--- src/rtl/chanel_scheduler.sv ---
// Round-robin scheduler that serialises per-channel (ac, ph) samples from
// CHANELS parallel engines into one valid/address/data stream.
module chanel_scheduler #(
  parameter int CHANELS = 4,
  parameter int WIDTH   = 32
) (
  input  logic                       clk,
  input  logic                       rstn,
  input  logic [CHANELS-1:0]         i_req_vld,
  input  logic [CHANELS*WIDTH-1:0]   i_req_ac,
  input  logic [CHANELS*WIDTH-1:0]   i_req_ph,
  input  logic                       i_rdy,
  input  logic                       i_clr_ovf,
  output logic                       o_vld,
  output logic [$clog2(CHANELS)-1:0] o_addres,
  output logic [WIDTH-1:0]           o_ac,
  output logic [WIDTH-1:0]           o_ph,
  output logic [CHANELS-1:0]         o_pending,
  output logic [CHANELS-1:0]         o_ovf
);

  localparam int AW = $clog2(CHANELS);

  logic [CHANELS-1:0] pend;
  logic [WIDTH-1:0]   ac_buf [CHANELS];
  logic [WIDTH-1:0]   ph_buf [CHANELS];
  logic [AW-1:0]      ptr;

  logic               grant_any;
  logic [AW-1:0]      grant_idx;
  logic [CHANELS-1:0] grant_mask;

  assign o_pending = pend;

  // Two passes give the circular search from ptr without modulo arithmetic:
  // first the channels at or above ptr, then the ones below it.
  // NOTE: combinational blocks use blocking '=' and assign every output a
  // default first, so no latch is inferred on any path.
  always_comb begin
    grant_any  = 1'b0;
    grant_idx  = '0;
    grant_mask = '0;
    if (i_rdy) begin
      for (int k = 0; k < CHANELS; k++) begin
        if (!grant_any && pend[k] && (AW'(k) >= ptr)) begin
          grant_any = 1'b1;
          grant_idx = AW'(k);
        end
      end
      for (int k = 0; k < CHANELS; k++) begin
        if (!grant_any && pend[k]) begin
          grant_any = 1'b1;
          grant_idx = AW'(k);
        end
      end
      if (grant_any) grant_mask[grant_idx] = 1'b1;
    end
  end

  // NOTE: sequential state uses non-blocking '<=' only; the buffer memories
  // are reset too, so a reset leaves no stale sample visible anywhere.
  always_ff @(posedge clk) begin
    if (!rstn) begin
      o_vld    <= 1'b0;
      o_addres <= '0;
      o_ac     <= '0;
      o_ph     <= '0;
      pend     <= '0;
      o_ovf    <= '0;
      ptr      <= '0;
      for (int k = 0; k < CHANELS; k++) begin
        ac_buf[k] <= '0;
        ph_buf[k] <= '0;
      end
    end else begin
      if (grant_any) begin
        o_vld    <= 1'b1;
        o_addres <= grant_idx;
        o_ac     <= ac_buf[grant_idx];
        o_ph     <= ph_buf[grant_idx];
        ptr      <= (grant_idx == AW'(CHANELS - 1)) ? '0 : grant_idx + AW'(1);
      end else begin
        o_vld <= 1'b0;
      end

      if (i_clr_ovf) o_ovf <= '0;

      // A granted slot is free this cycle, so a same-cycle strobe refills it
      // losslessly; per-bit overflow sets come after the clear and win.
      for (int k = 0; k < CHANELS; k++) begin
        if (i_req_vld[k]) begin
          if (!pend[k] || grant_mask[k]) begin
            ac_buf[k] <= i_req_ac[k*WIDTH +: WIDTH];
            ph_buf[k] <= i_req_ph[k*WIDTH +: WIDTH];
            pend[k]   <= 1'b1;
          end else begin
            o_ovf[k] <= 1'b1;
          end
        end else if (grant_mask[k]) begin
          pend[k] <= 1'b0;
        end
      end
    end
  end

endmodule

--- config.mk ---
export PLATFORM = asap7
export DESIGN_NAME = chanel_scheduler
export DESIGN_NICKNAME = d
export VERILOG_FILES = /design/src/rtl/chanel_scheduler.sv
export SDC_FILE = /design/constraint.sdc
export NUM_CORES = 1
export LEC_CHECK = 0
export BUFFER_PORTS_ARGS = -buffer_cell BUFx3_ASAP7_75t_R
export CAP_MARGIN = 30
export CORE_UTILIZATION = 40
export CORNER = TC
export CTS_BUF_LIST = BUFx4_ASAP7_75t_R BUFx8_ASAP7_75t_R
export DETAILED_ROUTE_END_ITERATION = 12
export SYNTH_ARGS = -nofsm -noshare
export SYNTH_HDL_FRONTEND = slang
export SYNTH_SLANG_ARGS = --single-unit
--- constraint.sdc ---
# times in ps, capacitances in fF
create_clock -name clk -period 390 [get_ports clk]
set_input_delay 117 -clock clk [delete_from_list [all_inputs] [get_ports clk]]
set_output_delay 117 -clock clk [all_outputs]
set_load 2 [all_outputs]
==> results of run 1 <==
[kinds of logic (layout without fill, tap and decap cells)]
family | Yosys count | after routing | synth area share
xor+xnor | 1 | 1 | 0.000766
buf+inv | 399 | 734 | 0.109
simple gates | 237 | 237 | 0.102
flops | 333 | 333 | 0.464
compound gates | 514 | 514 | 0.324
[sequential cells by signal (all words and copies together), names as in the netlist]
signal     flops
ac_buf       128
o_ac          32
o_addres       2
o_ovf          4
o_pending      4
o_ph          32
o_vld          1
ph_buf       128
ptr            2
[metrics by stage]
stage | utilization | cell area [um^2] | hold slack [ps]
final | 0.483 | 250 | 51.3
after global placement | 0.460 | 238 | 61.3
after floorplan | - | 209 | 58.7
after CTS | 0.483 | 250 | 46.3
after detailed placement | 0.460 | 238 | 60.7
after global routing | 0.483 | 250 | 43.8
[layer usage]
layer,track usage,up-vias,part of all wire
M6,0,0,0
M5,0.0323,0,0.043
M4,0.0423,259,0.11
M2,0.269,8171,0.41
M3,0.206,1022,0.43
M1,-,5671,-
M7,0,-,0
[cell usage in the layout, fill, tap and decap left out, types with 3 or more instances in the layout]
cell	count
OA21x2	52
AO22x2	180
NOR2x1	3
AOI221x1	34
AO21x1	67
OA33x2	29
AOI21x1	29
BUFx4	8
OA22x2	34
BUFx8	61
OA31x2	3
OA211x2	65
INVx1	272
DFFHQNx1	332
BUFx6f	17
NAND2x1	67
BUFx3	367
AO22x1	15
AND2x2	158
INVx2	6
[worst register-to-register path: stages, from the launching register on]
cell and delay, ps:
DFFHQNx1 67, BUFx3 32, INVx2 11, AO21x1 26, AOI22x1 30, BUFx3 44, OA21x2 50, BUFx6f 35
OA21x2 44, AOI221x1 16
[power by group]
part	leakage, uW	switching (uW)	internal [uW]
logic	0.131	267	315
clock network	0.0157	370	560
registers	0.0750	51.3	1130
total	0.222	688	2000
[path summary, 6_finish.rpt]
kind / endpoint / slack (ps) / cells past startpoint
setup / recovery: o_ph[8]$_SDFFE_PN0P_ / 16 / 9
hold / removal: ph_buf[1][25]$_SDFFCE_PN0P_ / 51 / 2
setup reg to reg: o_ph[8]$_SDFFE_PN0P_ / 16 / 9
hold reg to reg: o_ac[15]$_SDFFE_PN0P_ / 62 / 1
[repair_timing]
action                     CTS  global route
setup endpoints to repair    0            11
resized for setup            0             2
hold endpoints to repair     0             0
[area by class of cell]
class / count / area [um^2]
Fill cell: 2564 / 268
Sequential cell: 333 / 97.1
Clock inverter: 5 / 0.306
Multi-Input combinational cell: 752 / 89.4
Timing Repair Buffer: 386 / 34.9
Inverter: 275 / 12.1
Clock buffer: 68 / 11.4
Tap cell: 168 / 4.90
[cells in the mapped netlist (14+ instances only)]
cell type,n,share of area
BUFx2,88,0.031
NAND2x1,67,0.028
OA21x2,52,0.025
DFFHQNx1,333,0.46
AO22x1,15,0.0094
AOI21x1,29,0.016
INVx1,273,0.057
OA211x2,65,0.036
OA22x2,34,0.024
AO21x1,67,0.028
BUFx3,14,0.0058
OA33x2,29,0.020
AND2x2,158,0.066
AOI221x1,34,0.033
AO22x2,180,0.13
BUFx6f,21,0.015
==> flow_summary.json, run 1 <==
{
  "clk_latency_ps": 85,
  "crit-reg2reg-launch": "o_pending[0]$_SDFFE_PN0P_",
  "wl_m3_um": 2540,
  "rows": 84,
  "syn_nets": 1748,
  "critical_path_class": "reg2reg",
  "syn_area_um2": 209,
  "hold_viol": 0,
  "crit_path_start_kind": "flop",
  "antenna_cells": 0,
  "min_period_ps": 374,
  "max_slew_margin": 0.533,
  "nets": 2054,
  "crit_path_end_kind": "flop",
  "cts_root_buf": "BUFx8",
  "post-place-ws_ps": 23.0,
  "firstDrtPassIters": 4,
  "die_h_um": 24.9,
  "synth.distinct_cells": 32,
  "clkSinkCount": 333,
  "crit_arrival_ps": 438,
  "synth-seq-area-share": 0.464,
  "crit_chain": "BUFx3 > INVx2 > AO21x1 > AOI22x1 > BUFx3 > OA21x2 > BUFx6f > OA21x2 > AOI221x1",
  "cts_setup_buffers": 0,
  "die_x_um": 24.9,
  "drtIter0Drc": 283,
  "cp.buffers_inverters": 4,
  "drive_gt1_frac": 0.544,
  "worst_ep_required_time_ps": 454,
  "worst_slack_ps": 16.1,
  "m4_wirelength_um": 657,
  "cts_tree": "built",
  "cts_hold_buf": 0,
  "setup_tns_ps": 0,
  "portBuffers": 338,
  "numCtsBuffers": 42,
  "setup_viol": 0,
  "crit_start": "o_pending[0]$_SDFFE_PN0P_",
  "grt_overflow": 0,
  "power.leakage_uw": 0.222,
  "grt_start_max_net_pins": 71,
  "power_density_nw_per_um2": 10800,
  "yosysWarningCount": 1,
  "post_drt_wl_per_cell_um": 2.95,
  "path_clk_slew_ps": 16,
  "vdd_drop_max_mv": 2.83,
  "clockBufferDepth": 3,
  "fin_skew_ps": 6.01,
  "finalWirelength_um": 5850,
  "grt_pass1_wl_um": 8470,
  "ant_nets": 0,
  "crit_path_max_incr_delay_ps": 67,
  "tightest_slew_ps": 149,
  "gp_congestion": 0.555,
  "postSynth.asyncResetShare": 0,
  "hold_class": "in2reg",
  "status": "completed",
  "rsz0062_at_grt": "false",
  "grt_use_total": 0.112,
  "cp_max_fo": 19,
  "m2_length_um": 2400,
  "finalCritPeriodShare": 0.959,
  "dieArea_um2": 619,
  "syn_area_per_cell_um2": 0.141,
  "max_cap_violations": 0,
  "min_from": "i_req_ph[57]",
  "power_uw": 2690,
  "slowest_stage": "DFFHQNx1",
  "grt_pass1_vias": 14300,
  "drc": 0,
  "initial_core_util": 0.404,
  "crit_family": "compound AO/OA/AOI/OAI gates",
  "io_pins": 339,
  "final_cells": 1987,
  "hpwl_um": 3900,
  "ys_ff_latch": 333,
  "syn2layout_area_growth_pct": 19.5,
  "htree_levels": 2,
  "fmaxAchievable_mhz": 2670,
  "postSynthCellCount": 1484,
  "placeableCoreArea_um2": 518,
  "finalMaxSlewViolations": 0,
  "vias_per_cell": 7.61,
  "numPlacedInstances": 1914,
  "synth_ff_type": "DFFHQNx1",
  "routed-via-count": 15100
}
Power figures use the tool's default switching activity.
==> run 2, diff against run 1 <==
--- a/config.mk
+++ b/config.mk
@@ -5,12 +5,12 @@
 export SDC_FILE = /design/constraint.sdc
 export NUM_CORES = 1
 export LEC_CHECK = 0
-export BUFFER_PORTS_ARGS = -buffer_cell BUFx3_ASAP7_75t_R
 export CAP_MARGIN = 30
 export CORE_UTILIZATION = 40
 export CORNER = TC
 export CTS_BUF_LIST = BUFx4_ASAP7_75t_R BUFx8_ASAP7_75t_R
 export DETAILED_ROUTE_END_ITERATION = 12
+export DONT_BUFFER_PORTS = 1
 export SYNTH_ARGS = -nofsm -noshare
 export SYNTH_HDL_FRONTEND = slang
 export SYNTH_SLANG_ARGS = --single-unit
==> run 2 against run 1 <==
Effect of this change: core utilization fell by 5.7 points; routed wire length shrank 2.8%; maximum frequency grew 0.98%; worst hold slack got worse by 15 ps; via count fell by 10%; final cell count shrank 17%; critical path type unchanged; sequential share of layout area grew 5.2 points; global-route usage down 0.37 points; non-clock buffer count down 343; sequential power is essentially flat.
==> flow_summary.json, run 2 (same netlist as run 1, synthesis figures left out) <==
{
  "vias_per_cell": 8.26,
  "crit_family": "compound AO/OA/AOI/OAI gates",
  "worst_slack_ps": 19.7,
  "fmaxAchievable_mhz": 2700,
  "post_drt_wl_per_cell_um": 3.45,
  "routed-via-count": 13600,
  "drive_gt1_frac": 0.439,
  "finalCritPeriodShare": 0.949,
  "crit_chain": "NAND2x1 > OA211x2 > OR3x1 > OA21x2 > OA21x2 > BUFx6f > AO22x2",
  "cts.repair.resized": 0,
  "placeableCoreArea_um2": 518,
  "clkSinkCount": 333,
  "crit_path_end_kind": "flop",
  "finalCoreUtilization": 0.425,
  "tightest_slew_ps": 164,
  "crit_path_start_kind": "flop",
  "numPlacedInstances": 1571,
  "m4_wirelength_um": 746,
  "use_m4": 0.0577,
  "die_x_um": 24.9,
  "rsz0062_at_grt": "false",
  "portBuffers": 0,
  "die_h_um": 24.9,
  "grt.busiest_layer": "M2",
  "final_cells": 1648,
  "wl_m3_um": 2330,
  "final_common_cell": "DFFHQNx1",
  "grt_pass1_wl_um": 8020,
  "final_cell_mix": "DFFHQNx1 (333), INVx1 (272), AO22x2 (180)",
  "hpwl_um": 3680,
  "gp_congestion": 0.561,
  "fin_skew_ps": 5.31,
  "grt_use_m3": 0.189,
  "nets": 1712,
  "cts_tree": "built",
  "hold_class": "in2reg",
  "cts_root_buf": "BUFx8",
  "htree_levels": 2,
  "crit_arrival_ps": 448,
  "drtIter0Drc": 209,
  "cts_hold_buf": 0,
  "numCtsBuffers": 43,
  "max_cap_violations": 0,
  "finalWirelength_um": 5690,
  "min_period_ps": 370,
  "hold_viol": 0,
  "setup_tns_ps": 0,
  "cp.buffers_inverters": 1,
  "ant_nets": 0,
  "clockBufferDepth": 3,
  "grt_start_max_net_pins": 82,
  "syn2layout_area_growth_pct": 5.28,
  "cp_max_fo": 20,
  "finalMaxSlewViolations": 0,
  "grt_overflow": 0,
  "m2_length_um": 2190,
  "initial_core_util": 0.404,
  "vdd_drop_max_mv": 2.78,
  "clk_latency_ps": 85,
  "m2_usage": 0.239,
  "crit_top_cell": "OA21x2",
  "reg_top3": "ac_buf: 128 flops, ph_buf: 128 flops",
  "max_slew_margin": 0.488,
  "critical_path_class": "reg2reg",
  "post-place-ws_ps": 26.9,
  "slowest_stage": "DFFHQNx1",
  "path_clk_slew_ps": 15,
  "dieArea_um2": 619,
  "firstDrtPassIters": 4,
  "cts_setup_buffers": 0,
  "whs_ps": 36.6,
  "grt_use_total": 0.108,
  "grt_pass1_vias": 12700,
  "io_pins": 339,
  "setup_viol": 0,
  "rows": 84,
  "drc": 0,
  "crit_path_max_incr_delay_ps": 82,
  "status": "completed",
  "power.leakage_uw": 0.184,
  "power_density_nw_per_um2": 11700,
  "antenna_cells": 0,
  "worst_ep_required_time_ps": 468
}
==> run 2: final timing paths <==
kind	start	end	slack, ps	depth (start not counted)
setup / recovery	ptr[1]$_SDFFE_PN0P_	ac_buf[3][8]$_SDFFCE_PN0P_	20	7
hold / removal	i_req_ph[37]	ph_buf[1][5]$_SDFFCE_PN0P_	37	1
hold reg to reg	o_ac[12]$_SDFFE_PN0P_	o_ac[12]$_SDFFE_PN0P_	62	1
setup reg to reg	ptr[1]$_SDFFE_PN0P_	ac_buf[3][8]$_SDFFCE_PN0P_	20	7
==> run 2: stage by stage <==
step / total power, uW / cell area [um^2]
after detailed placement: 1700 / 209
after global placement: 1690 / 209
after global routing: 2660 / 220
after CTS: 2600 / 220
after floorplan: 1640 / 209
final: 2590 / 220
==> run 2: routing by layer <==
layer,vias up,part of all wire
M1,4990,-
M2,7419,0.38
M3,915,0.41
M4,285,0.13
M5,0,0.076
M6,0,0
M7,-,0
==> run 2: report_power, final <==
group	internal, uW	switching (uW)
Combinational	242	242
Sequential	1130	51.3
Clock	553	368
Total	1920	662
==> run 2: worst reg2reg max path, stage delays in order (launching register included) <==
cell and delay (ps):
DFFHQNx1 82, NAND2x1 15, OA211x2 41, OR3x1 45
OA21x2 39, OA21x2 51, BUFx6f 36, AO22x2 56
==> run 2: final cells by class <==
cell class,count,area (um^2)
Clock buffer,74,11.4
Clock inverter,3,0.190
Fill cell,2406,298
Inverter,275,12.1
Multi-Input combinational cell,752,89.4
Sequential cell,333,97.1
Tap cell,168,4.90
Timing Repair Buffer,43,5.34
